## src/rtl/mem_stream_master.sv

```systemverilog
// Block-transfer bus initiator for the unified memory: streams memory words out
// (read mode) or commits a valid/ready input stream into memory (write mode).
module mem_stream_master #(
  parameter int CNT_W = 10
) (
  input  logic             clk,
  input  logic             reset,
  input  logic             start,
  input  logic             dir,
  input  logic [31:0]      base_addr,
  input  logic [CNT_W-1:0] word_cnt,
  input  logic             abort,
  output logic             busy,
  output logic             done,
  output logic [31:0]      Address,
  output logic [31:0]      Write_data,
  output logic             MemRead,
  output logic             MemWrite,
  input  logic [31:0]      Mem_data,
  output logic [31:0]      rd_data,
  output logic             rd_valid,
  input  logic             rd_ready,
  input  logic [31:0]      wr_data,
  input  logic             wr_valid,
  output logic             wr_ready
);

  typedef enum logic [2:0] {
    IDLE     = 3'd0,
    RD_ISSUE = 3'd1,
    RD_HOLD  = 3'd2,
    WR_WAIT  = 3'd3,
    WR_ISSUE = 3'd4,
    DONE     = 3'd5
  } state_t;

  state_t           state_reg, state_next;
  logic [31:0]      addr_reg, addr_next;
  logic [31:0]      wdata_reg, wdata_next;
  logic [31:0]      rdata_reg, rdata_next;
  logic             rvalid_reg, rvalid_next;
  logic [CNT_W-1:0] remaining_reg, remaining_next;

  always_ff @(posedge clk or negedge reset) begin
    if (!reset) begin
      state_reg     <= IDLE;
      addr_reg      <= 32'h0;
      wdata_reg     <= 32'h0;
      rdata_reg     <= 32'h0;
      rvalid_reg    <= 1'b0;
      remaining_reg <= '0;
    end else begin
      state_reg     <= state_next;
      addr_reg      <= addr_next;
      wdata_reg     <= wdata_next;
      rdata_reg     <= rdata_next;
      rvalid_reg    <= rvalid_next;
      remaining_reg <= remaining_next;
    end
  end

  always_comb begin
    state_next     = state_reg;
    addr_next      = addr_reg;
    wdata_next     = wdata_reg;
    rdata_next     = rdata_reg;
    rvalid_next    = rvalid_reg;
    remaining_next = remaining_reg;

    case (state_reg)
      IDLE: begin
        // start beats abort here; abort is simply not looked at in IDLE
        if (start) begin
          addr_next      = {base_addr[31:2], 2'b00};
          remaining_next = word_cnt;
          if (word_cnt == '0)
            state_next = DONE;
          else if (dir)
            state_next = WR_WAIT;
          else
            state_next = RD_ISSUE;
        end
      end

      RD_ISSUE: begin
        // The read itself completes even when aborted; only the valid is withheld.
        rdata_next     = Mem_data;
        addr_next      = addr_reg + 32'd4;
        remaining_next = remaining_reg - CNT_W'(1);
        if (abort) begin
          rvalid_next = 1'b0;
          state_next  = DONE;
        end else begin
          rvalid_next = 1'b1;
          state_next  = RD_HOLD;
        end
      end

      RD_HOLD: begin
        if (abort) begin
          rvalid_next = 1'b0;
          state_next  = DONE;
        end else if (rd_ready) begin
          rvalid_next = 1'b0;
          state_next  = (remaining_reg == '0) ? DONE : RD_ISSUE;
        end
      end

      WR_WAIT: begin
        if (abort)
          state_next = DONE;
        else if (wr_valid) begin
          wdata_next = wr_data;
          state_next = WR_ISSUE;
        end
      end

      WR_ISSUE: begin
        addr_next      = addr_reg + 32'd4;
        remaining_next = remaining_reg - CNT_W'(1);
        if (abort || remaining_reg == CNT_W'(1))
          state_next = DONE;
        else
          state_next = WR_WAIT;
      end

      DONE:    state_next = IDLE;
      default: state_next = IDLE;
    endcase
  end

  // Strobes decode straight from the state so an async reset clears them at once.
  assign MemRead    = (state_reg == RD_ISSUE);
  assign MemWrite   = (state_reg == WR_ISSUE);
  assign wr_ready   = (state_reg == WR_WAIT);
  assign done       = (state_reg == DONE);
  assign busy       = (state_reg != IDLE) && (state_reg != DONE);
  assign Address    = addr_reg;
  assign Write_data = wdata_reg;
  assign rd_data    = rdata_reg;
  assign rd_valid   = rvalid_reg;

endmodule

```

## config.mk

```make
export PLATFORM = asap7
export DESIGN_NAME = mem_stream_master
export DESIGN_NICKNAME = d
export VERILOG_FILES = /design/src/rtl/mem_stream_master.sv
export SDC_FILE = /design/constraint.sdc
export NUM_CORES = 1
export LEC_CHECK = 0
export BUFFER_PORTS_ARGS = -buffer_cell BUFx2_ASAP7_75t_R
export CORE_ASPECT_RATIO = 1.25
export CORE_MARGIN = 1.5
export CORE_UTILIZATION = 53
export CORNER = BC
export DETAILED_ROUTE_END_ITERATION = 8
export PLACE_DENSITY = 0.81
export RECOVER_POWER = 50
export SYNTH_ARGS = -nofsm -noshare
export SYNTH_HDL_FRONTEND = slang
export SYNTH_SLANG_ARGS = --single-unit
export TNS_END_PERCENT = 10
```

## constraint.sdc

```tcl
# times in ps, capacitances in fF
create_clock -name clk -period 280 [get_ports clk]
set_input_delay 42 -clock clk [delete_from_list [all_inputs] [get_ports clk]]
set_output_delay 42 -clock clk [all_outputs]
set_load 2 [all_outputs]
```

# Word level (Yosys, flattened, before mapping)
# Cells that the tools add are included.
# word_totals
ff_bits	110
latch_bits	0
ram_bits	0
romBits	0
inputBits	113
output_inout_bits	102
word_cells	51
memories	0
# classes
add_sub_neg	2
mul	0
div_mod_pow	0
order_cmp	0
eq_ne	10
shifts	0
n_mux	19
n_bitwise	1
n_reduce_logical	13
# op_table
cell	n
32-bit case mux with 2 select lines	1
32-bit by 3-bit adder with 32-bit output, second input constant	1
32-bit two-way mux	1
3-bit two-way mux	9
10-bit zero test	2
10-bit case mux with 2 select lines	1
3-bit case mux with 5 select lines	1
10-bit by 1-bit == test with 1-bit output, second input constant	1
10-bit two-way mux	1
10-bit by 1-bit subtractor with 10-bit output, second input constant	1
3-bit != test, second input constant	3
3-bit by 2-bit == test with 1-bit output, second input constant	2
3-bit == test, second input constant	2
3-bit AND reduction	2
2-bit AND reduction	2
2-bit nonzero test	2
3-bit by 1-bit == test with 1-bit output, second input constant	1
3-bit zero test	1
1-bit two-way mux	3
3-bit nonzero test	1
2-bit two-way mux	1
2-bit != test, second input constant	1
1-bit case mux with 2 select lines	1
2-bit OR reduction	1
other kinds (3)	3

# Longest topological paths before layout
# Gate-level depths: netlist (run 1).
# depth
depth_word	5
depth_mapped	7
ltp_nobuf	5

# Least setup slack after synthesis (run 1)
# No wires, ideal clock.
# synth_timing
path_type	register to register
startpoint	register addr_reg[6], in the netlist Address[6]
endpoint	register addr_reg[25], in the netlist Address[25]
setup_time_ps	4.8
arrival_time_ps	217.8
required_time_ps	275.2
path_slack_ps	57.4
path_stages_with_launch	7
path_buffers	1
period_less_slack_ps	222.6
path_cell_list	DFFASRHQNx1 -> OR4x1 -> OR3x2 -> OR5x1 -> BUFx3 -> OR5x1 -> AND3x2
# synth_via
elab_chain_cells	2
# synth_rtl
item	line	rtl
start, declared	38	logic [31:0] addr_reg, addr_next;
start signal, assigned	54	addr_reg <= addr_next;
32-bit by 3-bit adder with 32-bit output	88, 119	
32-bit case mux with 2 select lines	70	case (state_reg)
# No other way between the ends.
# A chain may end at the register's enable or synchronous reset.

# Worst setup path in the final report (run 1)
# layout_timing
startpoint	register state_reg[1]
endpoint	output port busy
# layout_via
elab_chain_cells	2
word_cells_on_any_way	3
cone_classes	eq/ne: 1; reduce/logical: 2
# layout_rtl
item	line	rtl
start, declared	37	state_t state_reg, state_next;
start signal, assigned	53	state_reg <= state_next;
3-bit != test / 3-bit nonzero test (equally long branches)	137	assign busy = (state_reg != IDLE) && (state_reg != DONE);
1-bit logical AND (*)	137	
end, declared	13	output logic busy,
# Every way passes the cells marked *; elsewhere a longest branch is shown, timed or not.

==> impl_results.md, run 1 <==
* Outcome: finished clean
* Count leader, synth: INVx1
* First-pass GRT wire length at 3260 um
* Final period util at 0.939
* Wire per inst at 1.94 um
* Final min period at 263 ps
* Final TNS setup at 0 ps
* #FFs+latches synth at 108
* Yosys top cell area share at 0.480
* Tot GR Track Use at 0.0996
* Row count at 52
* Critical path class: register to primary output
* CTS tree: built
* Number of diodes at 0
* Via count at 7049
* DRT Wirelength at 2080 um
* RePlAce Congestion at 0.539
* Drt pass-1 iters at 4
* Die width at 14.3 um
* DRC at 0
* Largest net degree at the start of global routing at 41
* Die height at 17.2 um
* Input/output buffers at 210
* Leakage at 52.4 nW
* Sequential share of the synthesized area at 0.480
* Num ports at 215
* Asr flop ratio synth at 1.00
* F_max at 3800 MHz
* RSZ-0062 raised after global routing: false
* Maximum vdd drop at 13.9 mV
* Setup Viol. Count Final at 0
* Endpoints failing hold at 0
* Max FO, Critical Path at 22
* Compound-Gate Fraction of Synth Area at 0.247
* Vias in the first global route at 6457
* Post-Syn Instances at 631
* Worst-Skew Late Latency at 52 ps
* XOR/XNOR share of the synthesized area at 0.00376
* Synth top area cells: DFFASRHQNx1 48%, AO21x1 11%, INVx1 5.6%
* Core ar. at 158 um2
* Final setup margin at 17.1 ps
* Final #Nets at 1076
* Vias per inst at 6.58
* Slew headroom at 0.613
* Max-slew violation count at 0
* Slowest cell on crit path: DFFASRHQNx1
* Pre-CTS setup slack at 40.3 ps
* Top cells by count, synth: 109 x INVx1, 108 x DFFASRHQNx1, 103 x AO21x1, 41 x BUFx2, 39 x NOR2x1
* Post-synthesis simple-gate area fraction at 0.176
* Worst hold path class: input pin to register
* Layout Skew at 4.89 ps
* Slew at the pin closest to its max-slew limit at 124 ps
* Area grow syn2layout at 31.2%
* Pwr/cell area at 32500 nW/um2
* Starting density of the core at 0.539
* Worst-path clk slew at 24 ps
* Leading area contributor after synthesis: DFFASRHQNx1
* GRT overflow at 0
* Slowest stage delay, CP at 63 ps
* Critical path endpoint category: primary output
* DIE AREA at 247 um2
* Worst Path Required at 238 ps
* Worst path cell trace: AND3x1 > BUFx6f > NOR2x1 > BUFx2
* ANT nets after route at 0
* TritonCTS buffer count at 9
* Mapped cell area at 85.3 um2
* Post-synth cell types at 32
* DR iter-0 viols at 161
* CTS H-tree lvls at 3
* Syn avg cell area at 0.135 um2
* Clock Root Buffer: BUFx4
* Largest family of logic cells by synthesized area: compound AO/OA/AOI/OAI gates
* TritonCTS Sinks at 108
* Layout cell share with drive strength beyond 1 at 0.369
* Final Core Density at 0.706
* Main flop type after synthesis: DFFASRHQNx1
* Max cap viols at 0
* Adder-cell share of the synthesized area at 0
* Synth warn at 1
* Clk buf depth at 2
* Gates resized, CTS repair at 0
* Startpoint types: register
* Placed wire-length estimate at 1620 um
* Crit path DAT at 221 ps
## critical path, delay by kind of cell (launching register included)
family	cells	cell delay [ps]
buffers and inverters	2	45
DFF	1	63
and+or+nand+nor	2	56
## per-layer routing
layer	up-vias	share of wire	wire length, um	global-route usage
M7	-	0	0	0
M6	0	0	0	0
M5	0	0.061	126	0.0390
M4	122	0.12	257	0.0396
M3	546	0.47	980	0.193
M2	3720	0.34	714	0.219
M1	2661	-	-	-
## path summary, 6_finish.rpt
path / startpoint / end / slack [ps] / cells past startpoint
hold / removal: wr_data[24] / Write_data[24] / 3 / 2
hold reg to reg: Address[12] / Address[12] / 42 / 1
setup / recovery: state_reg[1] / busy / 17 / 4
setup reg to reg: Address[6] / Address[25] / 33 / 5
max in group asynchronous: reset / Write_data[6] / 180 / 2
min in group asynchronous: reset / rd_data[20] / 6 / 1
## power breakdown
| part | total, mW | internal, mW | switching (mW) |
|---|---|---|---|
| clock | 0.355 | 0.144 | 0.212 |
| combinational | 2.05 | 0.991 | 1.06 |
| sequential | 1.24 | 1.01 | 0.233 |
## placed cells by master (no fill, tap or decap), types with 3 or more instances in the layout
| cell type | netlist | routed |
|---|---|---|
| BUFx4 | 0 | 9 |
| BUFx6f | 0 | 7 |
| OR2x2 | 5 | 5 |
| OAI22x1 | 8 | 8 |
| AND3x1 | 16 | 15 |
| OR3x1 | 27 | 27 |
| OAI21x1 | 17 | 17 |
| OR4x1 | 16 | 16 |
| TIEHIx1 | 1 | 108 |
| AO21x1 | 103 | 103 |
| NAND2x1 | 11 | 11 |
| NOR2x1 | 39 | 39 |
| OA21x2 | 32 | 32 |
| AOI22x1 | 10 | 10 |
| AND2x2 | 37 | 37 |
| BUFx2 | 41 | 233 |
| AOI21x1 | 7 | 7 |
| DFFASRHQNx1 | 108 | 108 |
| OA211x2 | 3 | 3 |
| AO32x1 | 6 | 6 |
| INVx1 | 109 | 109 |
| AO22x1 | 13 | 13 |
| OR5x1 | 6 | 6 |
| BUFx3 | 1 | 15 |
| AND4x1 | 4 | 4 |
## repair_timing
item / 4_1_cts / 5_1_grt
setup buffers: 0 / 4
hold endpoints to repair: 2 / 17
hold buffers: 2 / 17
setup endpoints to repair: 0 / 1
## metrics by stage
stage | instance area (um2) | cells | hold WS (ps) | power (mW)
after floorplan | 90.1 | 739 | 25.1 | 2.76
after global placement | 108 | 1033 | 41.1 | 3.26
after detailed placement | 108 | 1033 | 42.1 | 3.28
after CTS | 111 | 1051 | 0.00682 | 3.63
after global routing | 112 | 1072 | 0.205 | 3.77
final | 112 | 1072 | 2.71 | 3.64
## cells by family (layout without fill, tap and decap cells)
| logic type | after synthesis | after routing |
|---|---|---|
| other | 2 | 110 |
| and+or+nand+nor | 165 | 165 |
| xor gates and xnor gates | 2 | 2 |
| AOI/OAI and AO/OA | 203 | 203 |
| buffers and inverters | 151 | 380 |
| DFF | 108 | 108 |
## cell type report
class	instances	area [um2]
sequential	108	40.9
multi-input combinational	370	36.5
clock inverter	5	1.20
clock buffer	11	1.39
tap	104	3.03
timing repair buffer	255	19.3
inverter	109	4.77
tie	110	4.81
fill	871	46.5
Power figures use the tool's default switching activity.
==> run 2, diff against run 1 <==
--- a/config.mk
+++ b/config.mk
@@ -7,7 +7,7 @@
 export LEC_CHECK = 0
 export BUFFER_PORTS_ARGS = -buffer_cell BUFx2_ASAP7_75t_R
 export CORE_ASPECT_RATIO = 1.25
-export CORE_MARGIN = 1.5
+export CORE_MARGIN = 0.75
 export CORE_UTILIZATION = 53
 export CORNER = BC
 export DETAILED_ROUTE_END_ITERATION = 8
==> impl_results.md, run 2 (synthesized netlist as in run 1, its figures left out) <==
* Setup Viol. Count Final at 0
* Failing checks: negative hold slack
* Vias per inst at 6.59
* M3 wire length at 937 um
* F_max at 3780 MHz
* Wire per inst at 1.80 um
* Number of diodes at 0
* Core ar. at 159 um2
* Row count at 52
* First-pass GRT wire length at 3040 um
* DIE AREA at 202 um2
* TritonCTS buffer count at 9
* Reg2Reg Setup Slack at 36 ps
* Final Core Density at 0.697
* Drt pass-1 iters at 3
* Worst Path Required at 238 ps
* Most frequent cells in the layout: 229 x BUFx2, 109 x INVx1, 108 x DFFASRHQNx1, 108 x TIEHIx1, 103 x AO21x1
* Starting density of the core at 0.536
* Input/output buffers at 210
* M4 Wirelength at 245 um
* Final #Nets at 1068
* Max-slew violation count at 0
* Crit path DAT at 223 ps
* DRT Wirelength at 1920 um
* CTS tree: built
* WHS at -0.0848 ps
* ANT nets after route at 0
* Total power at 3.58 mW
* Final min period at 265 ps
* Reg2reg path depth at 5
* Clk buf depth at 2
* Area grow syn2layout at 30.1%
* RSZ-0062 raised after global routing: false
* CTS H-tree lvls at 3
* Max FO, Critical Path at 30
* Die height at 15.7 um
* Critical path class: register to primary output
* Bufs and invs on worst path at 3
* Vias in the first global route at 6449
* Tot GR Track Use at 0.115
* Final period util at 0.946
* Via count at 7015
* Placed wire-length estimate at 1440 um
* Largest delay contributor family on the critical path: buffers and inverters
* Outcome: complete, but fails checks
* Startpoint types: register
* Worst r2r src: Address[6]
* Layout Skew at 4.69 ps
* Slowest stage delay, CP at 57 ps
* RePlAce Congestion at 0.552
* Maximum vdd drop at 8.16 mV
* FILL cells at 899
* Leakage at 51.6 nW
* Wl on M2 at 646 um
* Multi-input gate area at 36.6 um2
* Max cap viols at 0
* Worst-path clk slew at 27 ps
* TritonCTS Sinks at 108
* Layout cell share with drive strength beyond 1 at 0.365
* DRC at 0
* Endpoints failing hold at 1
* Largest net degree at the start of global routing at 57
* DR iter-0 viols at 163
* Worst hold path class: input pin to async pin
* Critical path endpoint category: primary output
* Pwr/cell area at 32200 nW/um2
* Clock Root Buffer: BUFx4
* Commonest non-fill, non-tap cell in the layout: BUFx2
* GRT overflow at 0
* Final TNS setup at 0 ps
* FF+latch area at 40.9 um2
* Worst path cell trace: BUFx3 > AND3x4 > BUFx6f > NOR2x1 > BUFx2
* Die width at 12.8 um
* Worst-Skew Late Latency at 51 ps
* Slew at the pin closest to its max-slew limit at 104 ps
* Num ports at 215
* Slowest cell on crit path: DFFASRHQNx1
* Worst R2R End: Address[25]
* Slew headroom at 0.674
[run 2: cell count changes in the layout (fill, tap and decap cells not counted), moves of 2 or more]
cell	delta
BUFx12	-2
BUFx3	-2
BUFx6f	-2
BUFx2	-4
[run 2: how the worst max path moves through the flow]
| stage | cells past startpoint | from | slack [ps] | endpoint |
|---|---|---|---|---|
| 2_1_floorplan | 6 | Address[6] | 57 | Address[25] |
| 3_3_place_gp | 5 | Address[6] | 43 | Address[25] |
| 3_5_place_dp | 5 | Address[6] | 42 | Address[25] |
| 4_1_cts | 5 | state_reg[1] | 6 | busy |
| 5_1_grt | 5 | state_reg[1] | 5 | busy |
| 6_report | 5 | state_reg[1] | 15 | busy |
[run 2: power breakdown]
part	leakage, nW	switching (mW)	internal [mW]
clock	1.30	0.221	0.102
combinational	37.7	1.03	0.974
sequential	12.6	0.241	1.01
total	51.6	1.49	2.08
[run 2: metal layers]
layer	up-vias	track usage	share of wire
M7	-	0	0
M1	2645	-	-
M4	103	0.0345	0.13
M3	536	0.230	0.49
M5	0	0.0381	0.045
M6	0	0	0
M2	3731	0.265	0.34
[run 2: worst reg2reg max path, stage by stage, from the launching register on]
cell	delay (ps)
DFFASRHQNx1	59
OR4x1	40
OR3x2	37
OR5x1	54
OR5x1	37
AND3x2	13
[run 2: cell type report]
class | count | share of cell area
clock buffer | 9 | 0.00827
clock inverter | 7 | 0.0126
inverter | 109 | 0.0429
multi-input combinational | 370 | 0.330
sequential | 108 | 0.369
tap | 104 | 0.0273
tie | 110 | 0.0433
timing repair buffer | 247 | 0.167
[run 2: timing repair]
| action | in CTS | in global routing |
|---|---|---|
| resized for setup | 1 | 1 |
| hold endpoints to repair | 4 | 11 |
| setup buffers | 0 | 4 |
| hold buffers | 4 | 11 |
| endpoints found under the setup margin | 1 | 1 |
[run 2: through the flow]
step                      hold slack, ps  setup WS, ps  instance area, um2  instances
after floorplan                     25.1          57.4                90.1        739
after global placement              41.1          42.8                 107       1029
after detailed placement            41.0          42.3                 107       1029
after CTS                          0.187          6.40                 110       1049
after global routing              0.0549          5.39                 111       1064
final                            -0.0848          15.1                 111       1064
==> run 3, diff against run 2 <==
--- a/config.mk
+++ b/config.mk
@@ -8,10 +8,10 @@
 export BUFFER_PORTS_ARGS = -buffer_cell BUFx2_ASAP7_75t_R
 export CORE_ASPECT_RATIO = 1.25
 export CORE_MARGIN = 0.75
-export CORE_UTILIZATION = 53
+export CORE_UTILIZATION = 57
 export CORNER = BC
 export DETAILED_ROUTE_END_ITERATION = 8
-export PLACE_DENSITY = 0.81
+export PLACE_DENSITY = 0.86
 export RECOVER_POWER = 50
 export SYNTH_ARGS = -nofsm -noshare
 export SYNTH_HDL_FRONTEND = slang
==> constraint.sdc (replaced) <==
# times in ps, capacitances in fF
create_clock -name clk -period 329 [get_ports clk]
set_input_delay 32.9 -clock clk [delete_from_list [all_inputs] [get_ports clk]]
set_output_delay 32.9 -clock clk [all_outputs]
set_load 2 [all_outputs]
==> impl_results.md, run 3 (synthesized netlist as in run 1, its figures left out) <==
* Outcome: finished clean
* Core ar. at 147 um2
* Maximum vdd drop at 11.8 mV
* DRC at 0
* Commonest non-fill, non-tap cell in the layout: BUFx2
* Number of diodes at 0
* Combinational power share at 0.558
* Drt pass-1 iters at 4
* DIE AREA at 189 um2
* Clock Root Buffer: BUFx4
* Post-DP Area at 106 um2
* Worst-path clk slew at 26 ps
* Die height at 15.2 um
* Internal power at 1.76 mW
* Seq pwr share at 0.353
* Pwr/cell area at 27000 nW/um2
* Crit. Startpoint: Address[2]
* Clk buf depth at 2
* P_sw at 1.27 mW
* RePlAce Congestion at 0.555
* Wl on M2 at 643 um
* Most frequent cells in the layout: 259 x BUFx2, 109 x INVx1, 108 x DFFASRHQNx1, 108 x TIEHIx1, 103 x AO21x1
* WHS at 2.79 ps
* Layout Skew at 4.39 ps
* Vias in the first global route at 6568
* Worst hold path class: input pin to register
* Slew headroom at 0.500
* Num ports at 215
* CTS tree: built
* CTS H-tree lvls at 3
* First-pass GRT wire length at 3090 um
* Startpoint types: register
* M3 wire length at 947 um
* DRT Wirelength at 1940 um
* Starting density of the core at 0.580
* Total power at 3.02 mW
* Sw Ratio at 0.419
* GRT overflow at 0
* Die width at 12.4 um
* RSZ-0062 raised after global routing: false
* Area grow syn2layout at 31.0%
* Max cap viols at 0
* FILL cells at 759
* Final period util at 0.826
* Worst-Skew Late Latency at 51 ps
* Max FO, Critical Path at 17
* F_max at 3680 MHz
* Hold path startpoint: Mem_data[15]
* Final #Nets at 1088
* Placed wire-length estimate at 1390 um
* Setup Viol. Count Final at 0
* Finished Cell Area at 112 um2
* DR iter-0 viols at 231
* Critical path endpoint category: register
* Max-slew violation count at 0
* Placed insts at 1019
* Tot GR Track Use at 0.125
* Leakage at 51.7 nW
* TritonCTS Sinks at 108
* Largest net degree at the start of global routing at 57
* Worst r2r src: Address[2]
* Vias per inst at 6.50
* Crit path DAT at 321 ps
* Via count at 7016
* Row count at 50
* TritonCTS buffer count at 9
* Fin cells at 1080
* Final min period at 272 ps
* M4 Wirelength at 265 um
* Final TNS setup at 0 ps
* Critical path class: register to register
* ANT nets after route at 0
* Wire per inst at 1.79 um
* Slew at the pin closest to its max-slew limit at 160 ps
* Layout cell share with drive strength beyond 1 at 0.377
* Clk pwr share at 0.090
* Endpoints failing hold at 0
* Worst Path Required at 378 ps
* Input/output buffers at 210
## run 3: path summary, 6_finish.rpt
kind | slack [ps] | cells past startpoint | endpoint
min | 3 | 3 | rd_data[15]
max | 57 | 5 | Address[25]
min reg2reg | 43 | 1 | Address[20]
min in group asynchronous | 3 | 1 | rd_data[17]
max reg2reg | 57 | 5 | Address[25]
max in group asynchronous | 230 | 2 | Write_data[30]
## run 3: what timing repair did
action / 4_1_cts / 5_1_grt
setup buffers: 0 / 0
hold buffers: 41 / 4
endpoints found under the hold margin: 41 / 4
gates resized for setup: 0 / 0
## run 3: routing by layer
metal | part of all wire | GRT usage | vias up
M7 | 0 | 0 | -
M2 | 0.33 | 0.289 | 3634
M3 | 0.49 | 0.248 | 593
M4 | 0.14 | 0.0416 | 104
M5 | 0.041 | 0.0349 | 0
M1 | - | - | 2685
M6 | 0 | 0 | 0
## run 3: critical path, stage by stage (launching register included)
cell	delay [ps]
DFFASRHQNx1	57
OR4x1	51
OR3x2	53
OR5x1	54
OR5x1	36
AND3x2	14
## run 3: cell type report
class	instances	area, um2	share of cell area
clock buffer	10	0.991	0.00887
clock inverter	6	1.11	0.00991
inverter	109	4.77	0.0427
multi-input combinational	370	36.5	0.326
sequential	108	40.9	0.366
tap	100	2.92	0.0261
tie	110	4.81	0.0430
timing repair buffer	267	19.8	0.177
## run 3: power by group through the flow
stage / Clock [mW] / Sequential, mW / Combinational (mW)
floorplan: 0 / 1.04 / 1.31
CTS: 0.274 / 1.06 / 1.68
detailed placement: 0 / 1.08 / 1.66
global route: 0.289 / 1.08 / 1.76
global placement: 0 / 1.08 / 1.65
finish: 0.271 / 1.07 / 1.69
## run 3: metrics by stage
step,util,setup WS (ps)
2_1_floorplan,-,106
3_3_place_gp,0.723,65.0
3_5_place_dp,0.723,63.8
4_1_cts,0.757,61.7
5_1_grt,0.759,54.3
6_report,0.759,57.1
